File: src/rtl/mux_scan_ctrl.sv
// Scan sequencer for the 13:1 bit mux: steps the select through the enabled channels,
// samples one bit per channel after a settle time and hands out frames via valid/ready.
module mux_scan_ctrl #(
    parameter int NUM_CH = 13,
    parameter int SEL_W  = 4,
    parameter int SETTLE = 2
) (
    input  logic              clk,
    input  logic              rst_n,
    input  logic              start,
    input  logic [NUM_CH-1:0] chan_mask,
    input  logic              cont_mode,
    output logic [SEL_W-1:0]  sel,
    input  logic              mux_y,
    output logic [NUM_CH-1:0] frame_data,
    output logic              frame_valid,
    input  logic              frame_ready,
    output logic              busy
);

    localparam int CNT_W = (SETTLE < 1) ? 1 : $clog2(SETTLE + 1);
    localparam logic [CNT_W-1:0] CNT_MAX = CNT_W'(SETTLE);

    typedef enum logic [1:0] {ST_IDLE, ST_SETTLE, ST_DONE} state_t;

    state_t            state;
    logic [SEL_W-1:0]  ch;
    logic [CNT_W-1:0]  cnt;
    logic [NUM_CH-1:0] mask_q;
    logic [NUM_CH-1:0] shadow;
    logic [SEL_W:0]    first_hit;
    logic [SEL_W:0]    next_hit;
    logic              load;

    // Returns {found, index} of the lowest set mask bit at or above 'from'.
    function automatic logic [SEL_W:0] find_ch(input logic [NUM_CH-1:0] m, input int from);
        logic [SEL_W:0] r;
        r = '0;
        for (int k = NUM_CH - 1; k >= 0; k--) begin
            if (m[k] && (k >= from)) r = {1'b1, SEL_W'(k)};
        end
        return r;
    endfunction

    always_comb begin
        first_hit = find_ch(chan_mask, 0);
        next_hit  = find_ch(mask_q, int'(ch) + 1);
    end

    assign load = (state == ST_DONE) && (!frame_valid || frame_ready);
    assign busy = (state != ST_IDLE);

    always_ff @(posedge clk or negedge rst_n) begin
        if (!rst_n) begin
            state       <= ST_IDLE;
            sel         <= '0;
            ch          <= '0;
            cnt         <= '0;
            mask_q      <= '0;
            shadow      <= '0;
            frame_data  <= '0;
            frame_valid <= 1'b0;
        end else begin
            // An accept clears valid; a load later in this block takes precedence.
            if (frame_valid && frame_ready) frame_valid <= 1'b0;

            case (state)
                ST_IDLE: begin
                    sel <= '0;
                    if (start && (|chan_mask)) begin
                        mask_q <= chan_mask;
                        shadow <= '0;
                        ch     <= first_hit[SEL_W-1:0];
                        sel    <= first_hit[SEL_W-1:0];
                        cnt    <= '0;
                        state  <= ST_SETTLE;
                    end
                end
                ST_SETTLE: begin
                    if (cnt == CNT_MAX) begin
                        cnt        <= '0;
                        shadow[ch] <= mux_y;
                        if (next_hit[SEL_W]) begin
                            ch  <= next_hit[SEL_W-1:0];
                            sel <= next_hit[SEL_W-1:0];
                        end else begin
                            sel   <= '0;
                            state <= ST_DONE;
                        end
                    end else begin
                        cnt <= cnt + 1'b1;
                    end
                end
                ST_DONE: begin
                    sel <= '0;
                    if (load) begin
                        frame_data  <= shadow;
                        frame_valid <= 1'b1;
                        state       <= ST_IDLE;
                        if (cont_mode) begin
                            mask_q <= chan_mask;
                            if (|chan_mask) begin
                                shadow <= '0;
                                ch     <= first_hit[SEL_W-1:0];
                                sel    <= first_hit[SEL_W-1:0];
                                cnt    <= '0;
                                state  <= ST_SETTLE;
                            end
                        end
                    end
                end
                default: state <= ST_IDLE;
            endcase
        end
    end

endmodule

File: config.mk
export PLATFORM = asap7
export DESIGN_NAME = mux_scan_ctrl
export DESIGN_NICKNAME = d
export VERILOG_FILES = /design/src/rtl/mux_scan_ctrl.sv
export SDC_FILE = /design/constraint.sdc
export NUM_CORES = 1
export LEC_CHECK = 0
export CORE_ASPECT_RATIO = 0.5
export CORE_MARGIN = 2
export CORE_UTILIZATION = 25
export CORNER = BC
export DETAILED_ROUTE_END_ITERATION = 12
export DONT_BUFFER_PORTS = 1
export PLACE_DENSITY_LB_ADDON = 0.12
export SLEW_MARGIN = 20
export SYNTH_ARGS = -nofsm -noshare
export SYNTH_HDL_FRONTEND = slang
export SYNTH_SLANG_ARGS = --single-unit
File: constraint.sdc
# times in ps, capacitances in fF
create_clock -name clk -period 340 [get_ports clk]
set_clock_uncertainty 15 [all_clocks]
set_input_delay 17 -clock clk [delete_from_list [all_inputs] [get_ports clk]]
set_output_delay 17 -clock clk [all_outputs]
set_load 5 [all_outputs]
After elaboration in Yosys (flattened, before gate mapping)
Cells that the tools add are included.
Word-level totals
  bits in registers: 52
  input bits: 19
  output and inout port bits: 19
  word-level logic and storage cells: 135
Operators by class
  add/subtract/negate cells: 2
  order comparisons: 15
  equal/unequal tests: 10
  multiplexer cells: 69
  reductions and logical operators: 31
Operators with widths (number)
  2-to-1 mux 13 bit: 8
  2-to-1 mux 4 bit: 25
  2-to-1 mux 5 bit: 13
  one-hot mux 13 bit (3 select lines): 1
  one-hot mux 13 bit (2 select lines): 1
  greater-or-equal comparator 4 x 5 -> 1 bit (first input constant): 5
  one-hot mux 4 bit (3 select lines): 2
  greater-or-equal comparator 3 x 5 -> 1 bit (first input constant): 4
  2-to-1 mux 2 bit: 9
  logical AND 1 bit: 17
  bitwise mux 13 bit: 1
  OR reduction 13 bit: 1
  inequality test 2 bit (second input constant): 6
  one-hot mux 2 bit (3 select lines): 2
  greater-or-equal comparator 1 x 5 -> 1 bit (first input constant): 2
  greater-or-equal comparator 2 x 5 -> 1 bit (first input constant): 2
  AND reduction 4 bit: 2
  AND reduction 7 bit: 1
  2-to-1 mux 1 bit: 6
  AND reduction 6 bit: 1
  adder 4 x 1 -> 5 bit (second input constant): 1
  < comparator 4 x 5 -> 1 bit (second input constant): 1
  AND reduction 5 bit: 1
  demux 1 bit (select 4 bit): 1
  other kinds (11): 14

Depth between registers and ports, before layout
Gate-level depths: netlist of run 1.
  depth in word-level cells: 19
  depth in mapped cells: 9
  gate-level depth less buffers: 6

Worst setup path before layout of run 1
No wires, ideal clock.
  path kind: reg-to-reg
  start point: register state[0]
  end point: register mask_q[8]
  setup time: 14.6 ps
  data arrival time: 202.7 ps
  data required time: 310.4 ps
  slack: 107.7 ps
  cell stages (with the launch flop): 10
  path buffers: 3
  clock period less this slack: 232.3 ps
  path through: DFFASRHQNx1 > BUFx6f > NAND2x1 > OR5x1 > AND2x2 > OA211x2 > BUFx6f > BUFx12f > NOR2x1 > AO21x2
On the way
  longest elaborated chain between the ends: 4
  elaborated cells on any way between the ends: 9
  classes of those cells: eq/ne: 4; mux: 1; reduce/logical: 4
RTL lines
  from (decl): line 26  | state_t state;
  from (signal assigned): line 55  | state <= ST_IDLE;
  from (signal assigned): line 76  | state <= ST_SETTLE;
  from (signal assigned): line 88  | state <= ST_DONE;
  == test 2 bit: line 50, 67
  logical AND 1 bit: line 50  | assign load = (state == ST_DONE) && (!frame_valid || frame_ready);
  inequality test 2 bit (no line)
  AND reduction 4 bit (no line)
  to (signal assigned): line 71  | mask_q <= chan_mask;
  to (signal assigned): line 101  | mask_q <= chan_mask;
  to (decl): line 29  | logic [NUM_CH-1:0] mask_q;
Parallel ways exist; a longest one is shown, timed or not.
A chain may end at the register's enable or synchronous reset.

Worst setup path after layout of run 1
  start point: register state[0]
  end point: register mask_q[9]
The elaborated chain is that of the path after synthesis.

==> reports/metrics.cfg, run 1 <==
[place]
hpwl_um=825
io_buffers=0
gp_congestion=0.530

[routing]
drt_wl_total_mm=1.12
ant_nets=0
drtIter0Drc=44
wl_m2_um=539
drt_first_pass_iters=3
dr_wl_m4_um=69
vias_per_cell=6.46
wl_per_cell_um=2.14
num_vias=3386
m3_length_um=483
drcViolationCount=0

[critical_path]
worstSetupEndpointType=register
worstSetupStartpoint=state[0]
r2r-start=state[0]
cp.arrival_ps=301
timing_worst_setup_path_type=reg2reg
reg2regPathDepth=7
required_ps=358
cp_cell_sequence=NAND2x1 > OR5x1 > AND2x2 > OA211x2 > NOR2x1 > AO21x2 > BUFx2
slowest_delay_ps=69
worst-path-max-fanout=24
cp-endpoint=mask_q[9]
rrSetupSlack_ps=58
crit_slowest_cell=DFFASRHQNx1
crit_path_start_kind=register
r2r-end=mask_q[9]

[yosys]
synth-simple-area-share_pct=21.2
yosysSeqAreaShare_pct=41.4
syn_avg_cell_area_sq_um=0.137
async_flop_share_pct=100
yosys_warnings=1
synth_ff_type=DFFASRHQNx1
synth_cells=341
synth_area_leaders=DFFASRHQNx1, AO21x1, NAND2x1
yosys.area.top_type=DFFASRHQNx1
yosys.area.top_type_share_pct=41.4
ys_ff_latch=51
synth_xor_area_share_pct=0.343
synth_comb_area_leader=compound AO/OA/AOI/OAI gates
synth_compound_area_share_pct=29.0
synth_area_sq_um=46.7
yosysUniqueCellTypes=41
synthAdderAreaFrac_pct=0

[clocking]
cts_tree=done
cts_buffer_depth=2
cts.repair_timing.setup_buffer_count=0
clk_pin_slew_worst_paths_ps=24
cts_inserted_buffers=5
clock_sinks=51
cts_resized=0
cts_root_buf=BUFx4
cts.htree.levels=2
clk_latency_ps=46

[pwr]
p_leak_nw=26.5
power.density_nw_per_um2=28100
ir_drop_v=0.00424

[timing]
fin_crit_ps=282
rsz0062_at_grt=false
fin_setup_tns_ps=0
fmax_mhz=3540
worst_slew_margin_rel_pct=44.3
setup_viol=0
min_period_over_period_pct=83.0
whs_ps=-3.32
slew_violations=0
worst_pin_slew_ps=178
hold_violations=4

[global_route]
use_m3_pct=7.70
grt_pass1_wl_mm=1.72
track_usage_pct=4.31
grt-busiest-layer=M2
use_m2_pct=10.9
use_m4_pct=1.55
grt_start_max_net_pins=52
grt_pass1_vias=3081
grt_overflow=0

[layout]
fill_cells=903
area_delta_synth_final_pct=18.2
antenna_cells=0
drive_above_1_share_pct=32.6
nets=472

[floorplanning]
pin_count=38
start_util_pct=25.6
die-height_um=13.7
fp.dieW_um=23.3
core_region_area_sq_um=182
rows=35
dieArea_sq_um=319

[flow_run]
maxCapViolCount=0

[status]
violations=hold timing
outcome=complete, but fails checks

[min_path]
hold_path_class=in2async

-- synth_stat cells (3+ instances only) --
cell type    count
OR3x1            5
NAND2x1         27
BUFx2            6
BUFx3            3
AOI21x1          9
OAI21x1         19
BUFx6f           6
OA211x2          5
AND3x1          11
OA21x2          19
AO21x2           8
OR4x1            4
AO21x1          42
INVx1           43
NOR2x1          24
DFFASRHQNx1     51
AND2x2          15
AO221x1          7
OR2x2            6
-- through the flow --
stage | power, mW | area (sq um) | utilization (%) | instances | worst slack [ps]
finish | 1.55 | 55.2 | 30.3 | 524 | 57.8
global route | 1.62 | 55.2 | 30.3 | 524 | 48.4
CTS | 1.57 | 55.2 | 30.3 | 524 | 58.7
detailed placement | 1.37 | 49.5 | 27.2 | 450 | 75.3
global placement | 1.37 | 49.5 | 27.2 | 450 | 79.8
floorplan | 1.32 | 48.9 | - | 391 | 108
-- logic make-up after synthesis --
| logic type | after synthesis |
|---|---|
| buf+inv | 59 |
| flops | 51 |
| other cells | 1 |
| simple gates | 107 |
| compound gates | 122 |
| xor+xnor | 1 |
-- layout by cell type (no fill, tap or decap), drive strengths merged, types with 7 or more instances in the layout --
cell / synthesis / layout
AOI21: 9 / 9
NOR2: 24 / 24
TIEHI: 1 / 51
AND2: 17 / 17
AO221: 7 / 7
AO21: 50 / 50
OA21: 19 / 19
OR3: 8 / 8
OAI21: 19 / 19
INV: 43 / 45
AND3: 11 / 11
OR2: 7 / 7
DFFASRHQN: 51 / 51
BUF: 16 / 77
NAND2: 28 / 28
-- report_power, final --
part	internal (mW)	switching (mW)
registers	0.364	0.114
clock network	0.0533	0.0816
logic	0.429	0.512
-- state kept, by name, indices dropped and copies added (netlist names) --
name,count
frame_data,13
shadow,13
mask_q,12
ch,4
sel,4
cnt,2
state,2
frame_valid,1
-- area by class of cell --
type / instances / area (sq um) / area share (%)
Sequential cell: 51 / 19.3 / 35.0
Tie cell: 51 / 2.23 / 4.04
Tap cell: 70 / 2.04 / 3.70
Timing Repair Buffer: 71 / 5.25 / 9.50
Clock inverter: 2 / 0.190 / 0.343
Clock buffer: 6 / 0.685 / 1.24
Inverter: 43 / 1.88 / 3.41
Multi-Input combinational cell: 230 / 23.6 / 42.8
-- critical path, delay by kind of cell, from the launching register on --
kind	cells	cell delay (ps)
flops	1	69
buf+inv	1	13
compound gates	2	68
simple gates	4	97
-- routing by layer --
layer / part of all wire, % / up-vias
M5: 2.7 / 0
M2: 48 / 1928
M6: 0 / 0
M7: 0 / -
M3: 43 / 93
M1: - / 1338
M4: 6.1 / 27
-- what timing repair did --
action | CTS | global route
hold buffers | 66 | 0
endpoints found under the hold margin | 87 | 0
endpoints found under the setup margin | 0 | 0
-- how the worst min path moves through the flow --
stage,cells past startpoint,endpoint
after floorplan,0,ch[0]
after global placement,0,frame_data[11]
after detailed placement,0,frame_data[11]
after CTS,5,cnt[1]
after global routing,2,frame_data[11]
final,2,frame_data[11]
Note: power is estimated with default switching activity, not from simulation.
==> run 2, diff against run 1 <==
- clock period: 340 -> 270 ps (I/O delays scaled with it)
==> run 2 against run 1 <==
Effect of this change:
- the flow still finishes with violations (hold timing)
- power is 29% higher
- critical endpoint is now mask_q[10]
- flip-flop and latch count stayed put
- worst setup slack worse by 50 ps
- utilization grew 0.85 points
- worst hold slack better by 3.1 ps
- maximum frequency up 7.7%
- cell area up 2.8%
- register-to-register slack got worse by 50 ps
- final cell count grew 3.1%
- clock power grew 19%
- critical path type unchanged
- via count grew 2.8%
- sequential power increased by 21%
==> reports/metrics.cfg, run 2 (synthesis gave the netlist of run 1 again) <==
[status]
outcome=complete, but fails checks
violations=hold timing

[timing]
worst_pin_slew_ps=154
slew_violations=0
worst_slew_margin_rel_pct=51.9
fmax_mhz=3820
rsz0062_at_grt=false
whs_ps=-0.235
hold_violations=1
fin_setup_tns_ps=0
setup_viol=0
fin_crit_ps=262
min_period_over_period_pct=97.0

[min_path]
hold_path_class=in2async

[layout]
drive_above_1_share_pct=34.9
stdcell_area_sq_um=56.8
post-route-util_pct=31.2
antenna_cells=0
mostFrequentLayoutCells=BUFx2, DFFASRHQNx1, TIEHIx1
mostFrequentLayoutCell=BUFx2
area_delta_synth_final_pct=21.5
top_regs=frame_data x13, shadow x13, mask_q x12
nets=488

[floorplanning]
rows=35
pin_count=38
dieArea_sq_um=319
core_region_area_sq_um=182
fp.dieW_um=23.3
die-height_um=13.7
start_util_pct=25.6

[global_route]
grt_pass1_wl_mm=1.77
grt_start_max_net_pins=43
grt_overflow=0
grt_pass1_vias=3259
track_usage_pct=4.41

[clocking]
cts_root_buf=BUFx4
cts_tree=done
cts.htree.levels=2
cts_buffer_depth=2
cts.repair_timing.setup_buffer_count=0
cts_inserted_buffers=5
clk_latency_ps=46
clk_pin_slew_worst_paths_ps=24
clock_sinks=51

[critical_path]
crit_slowest_cell=DFFASRHQNx1
cpLargestDelayFamily=compound AO/OA/AOI/OAI gates
worstSetupEndpointType=register
crit_path_start_kind=register
timing_worst_setup_path_type=reg2reg
cp_cell_sequence=OR3x4 > OA22x2 > AND2x2 > OA211x2 > BUFx6f > NOR2x1 > AO21x2 > BUFx2 > BUFx2
worst-path-max-fanout=12
slowest_delay_ps=54
crit_buf_inv=3
required_ps=290
path_common_cell=BUFx2
cp.arrival_ps=282

[place]
gp_congestion=0.535
place_area_sq_um=50.5
hpwl_um=851
io_buffers=0

[flow_run]
maxCapViolCount=0

[routing]
dr_wl_m4_um=57
m3_length_um=494
drt_first_pass_iters=4
drt_wl_total_mm=1.14
num_vias=3482
wl_per_cell_um=2.11
drtIter0Drc=68
wl_m2_um=556
drcViolationCount=0
ant_nets=0
vias_per_cell=6.45

[pwr]
power.density_nw_per_um2=35200
p_leak_nw=27.5
ir_drop_v=0.00598

[run 2: changes by cell type in the layout (fill, tap and decap cells not counted)]
cell          change
INVx3             +1
BUFx2             +6
BUFx3             +8
BUFx8             -1
BUFx6f            +2
CKINVDCx5p33      +1
INVx5             -1
[run 2: metrics by stage]
| stage | setup slack, ps | power, mW | std cells |
|---|---|---|---|
| 2_1_floorplan | 37.7 | 1.66 | 391 |
| 3_3_place_gp | 25.8 | 1.78 | 460 |
| 3_5_place_dp | 25.9 | 1.77 | 460 |
| 4_1_cts | 7.93 | 2.02 | 539 |
| 5_1_grt | 0.873 | 2.09 | 540 |
| 6_report | 8.04 | 2.00 | 540 |
[run 2: area by class of cell]
cell class / instances / area, sq um
well taps: 70 / 2.04
repair buffers: 87 / 6.68
clock buffers: 5 / 0.510
clock inverters: 3 / 0.481
fillers: 911 / 125
inverters: 43 / 1.88
flip-flops and latches: 51 / 19.3
tie cells: 51 / 2.23
multi-input cells: 230 / 23.6
[run 2: power by group]
group	internal (mW)	total, mW	switching (mW)
clock network	0.0533	0.161	0.108
registers	0.459	0.576	0.117
logic	0.581	1.26	0.683
[run 2: worst paths after layout]
check / from / to / slack [ps] / depth (start not counted)
max: state[1] / mask_q[10] / 8 / 9
min: rst_n / shadow[7] / -0.2 / 3
max reg2reg: state[1] / mask_q[10] / 8 / 9
min reg2reg: sel[3] / sel[3] / 25 / 1
max in group asynchronous: rst_n / frame_data[4] / 180 / 4
min in group clk: chan_mask[8] / sel[2] / 2 / 6
[run 2: routing by layer]
metal / vias to the layer above / share of wire [%] / global-route usage, %
M1: 1370 / - / -
M2: 1964 / 49 / 11.3
M3: 115 / 43 / 7.98
M4: 33 / 5.0 / 1.23
M5: 0 / 2.6 / 0.912
M6: 0 / 0 / 0
M7: - / 0 / 0
[run 2: worst min-delay path, delay by kind of cell]
family	cells	cell delay, ps
buffers and inverters	3	72
[run 2: what timing repair did]
item	in CTS	in global routing
endpoints found under the hold margin	88	1
gates resized for setup	0	0
hold buffers	71	1
endpoints found under the setup margin	0	0
==> run 3, diff against run 2 <==
- clock period: 270 -> 210 ps (I/O delays scaled with it)
==> run 3 against run 2 <==
Effect of this change:
- the run ends with hold timing, setup timing unresolved
- non-clock buffer count grew 62
- worst hold slack lost 0.96 ps
- sequential share of layout area shrank 3.7 points
- flip-flop and latch count is the same
- largest power group unchanged
==> reports/metrics.cfg, run 3 (synthesis gave the netlist of run 1 again) <==
[timing]
min_period_over_period_pct=108
finalWorstSetupSlack_ps=-16.7
worst_slew_margin_rel_pct=59.6
whs_ps=-1.19
rsz0062_at_grt=true
worst_pin_slew_ps=129
fin_crit_ps=227
fmax_mhz=4410
hold_violations=1
slew_violations=0
setup_viol=35

[pwr]
p_sw_share_pct=43.3
finalPower_mw=2.94
p_comb_share_pct=68.4
power.density_nw_per_um2=46200
switchingPower_mw=1.27
ir_drop_v=0.00892
p_int_mw=1.67
p_seq_share_pct=24.1
p_clk_share_pct=7.4
p_leak_nw=34.0

[clocking]
cts_buffer_depth=2
clock_sinks=51
cts_tree=done
cts_root_buf=BUFx4
cts.htree.levels=2
cts_inserted_buffers=5
clk_latency_ps=48
clk_pin_slew_worst_paths_ps=25

[critical_path]
timing_worst_setup_path_type=reg2reg
crit_slowest_cell=DFFASRHQNx1
r2r-start=state[1]
reg2regPathDepth=8
cp_cell_sequence=BUFx3 > NAND2x2 > OR5x1 > OA211x2 > AND2x4 > BUFx6f > OAI21x1 > AO32x1
crit_path_start_kind=register
worst-path-max-fanout=6
cp.arrival_ps=245
required_ps=228
rrSetupSlack_ps=-17
worstSetupEndpointType=register
cpLargestDelayFamily=simple AND/OR/NAND/NOR gates
r2r-end=shadow[12]
slowest_delay_ps=49
crit_buf_inv=2

[floorplanning]
core_region_area_sq_um=182
dieArea_sq_um=319
fp.dieW_um=23.3
rows=35
start_util_pct=25.6
pin_count=38
die-height_um=13.7

[layout]
nets=551
drive_above_1_share_pct=45.0
antenna_cells=0
stdcell_area_sq_um=63.7
fill_cells=936
area_delta_synth_final_pct=36.3
mostFrequentLayoutCell=BUFx2
mostFrequentLayoutCells=BUFx2, DFFASRHQNx1, TIEHIx1
top_regs=frame_data x13, shadow x13, mask_q x12
post-route-util_pct=34.9

[global_route]
track_usage_pct=4.76
grt_start_max_net_pins=33
grt_pass1_vias=3694
grt_pass1_wl_mm=1.92
grt_overflow=0

[routing]
vias_per_cell=6.28
ant_nets=0
drt_first_pass_iters=4
wl_per_cell_um=2.02
m3_length_um=567
drcViolationCount=0
drt_wl_total_mm=1.22
dr_wl_m4_um=83
wl_m2_um=533
num_vias=3784
drtIter0Drc=68

[status]
violations=hold timing, setup timing
outcome=complete, but fails checks

[flow_run]
maxCapViolCount=0

[place]
place_area_sq_um=54.9
io_buffers=0
hpwl_um=901
gp_congestion=0.538

[min_path]
hold_path_class=in2async

[run 3: changes by cell type in the layout (fill, tap and decap cells not counted), moves of 7 or more]
cell,change
BUFx2,+14
NOR2x2,+7
NOR2x1,-7
BUFx6f,+12
BUFx3,+36
[run 3: final cells by class]
class	instances	area, sq um	share of cell area, %
clock inverter	3	0.554	0.870
sequential	51	19.3	30.4
multi-input combinational	231	24.5	38.5
inverter	43	1.91	3.00
timing repair buffer	149	12.6	19.8
clock buffer	5	0.510	0.801
tap	70	2.04	3.21
tie	51	2.23	3.50
[run 3: tightest hold or removal path: stages]
cell and delay, ps:
BUFx2 10, BUFx2 11, BUFx2 11, BUFx2 39
[run 3: routing by layer]
metal  GRT usage [%]  share of wire (%)  up-vias
M4              1.41                6.8       37
M3              9.44                 46      148
M1                 -                  -     1497
M5              1.04                2.9        0
M6                 0                  0        0
M2              11.2                 44     2102
M7                 0                  0        -
[run 3: metrics by stage]
stage	instances	worst slack, ps	TNS (ps)
global route	603	-22.1	-671
floorplan	391	-18.7	-412
detailed placement	501	-25.4	-544
global placement	501	-23.3	-503
finish	603	-16.7	-461
CTS	602	-16.8	-479
[run 3: what timing repair did]
| action | in CTS | in global routing |
|---|---|---|
| pin swaps | 9 | 4 |
| hold endpoints to repair | 87 | 0 |
| cloned | 3 | 0 |
| resized for setup | 9 | 5 |
| hold buffers | 85 | 0 |
| setup buffers | 6 | 1 |
| endpoints found under the setup margin | 38 | 35 |
[run 3: how the worst max path moves through the flow]
| stage | depth (start not counted) | slack (ps) | to | from |
|---|---|---|---|---|
| CTS | 8 | -17 | shadow[12] | state[1] |
| detailed placement | 7 | -25 | shadow[7] | state[1] |
| global route | 8 | -22 | shadow[2] | state[1] |
| finish | 8 | -17 | shadow[12] | state[1] |
| global placement | 7 | -23 | shadow[7] | state[1] |
| floorplan | 8 | -19 | mask_q[8] | state[1] |
[run 3: power groups by stage]
stage	Clock, mW	Combinational (mW)	Sequential [mW]
2_1_floorplan	0	1.45	0.717
3_3_place_gp	0	1.83	0.719
3_5_place_dp	0	1.84	0.721
4_1_cts	0.222	2.00	0.710
5_1_grt	0.232	2.11	0.721
6_report	0.218	2.01	0.709
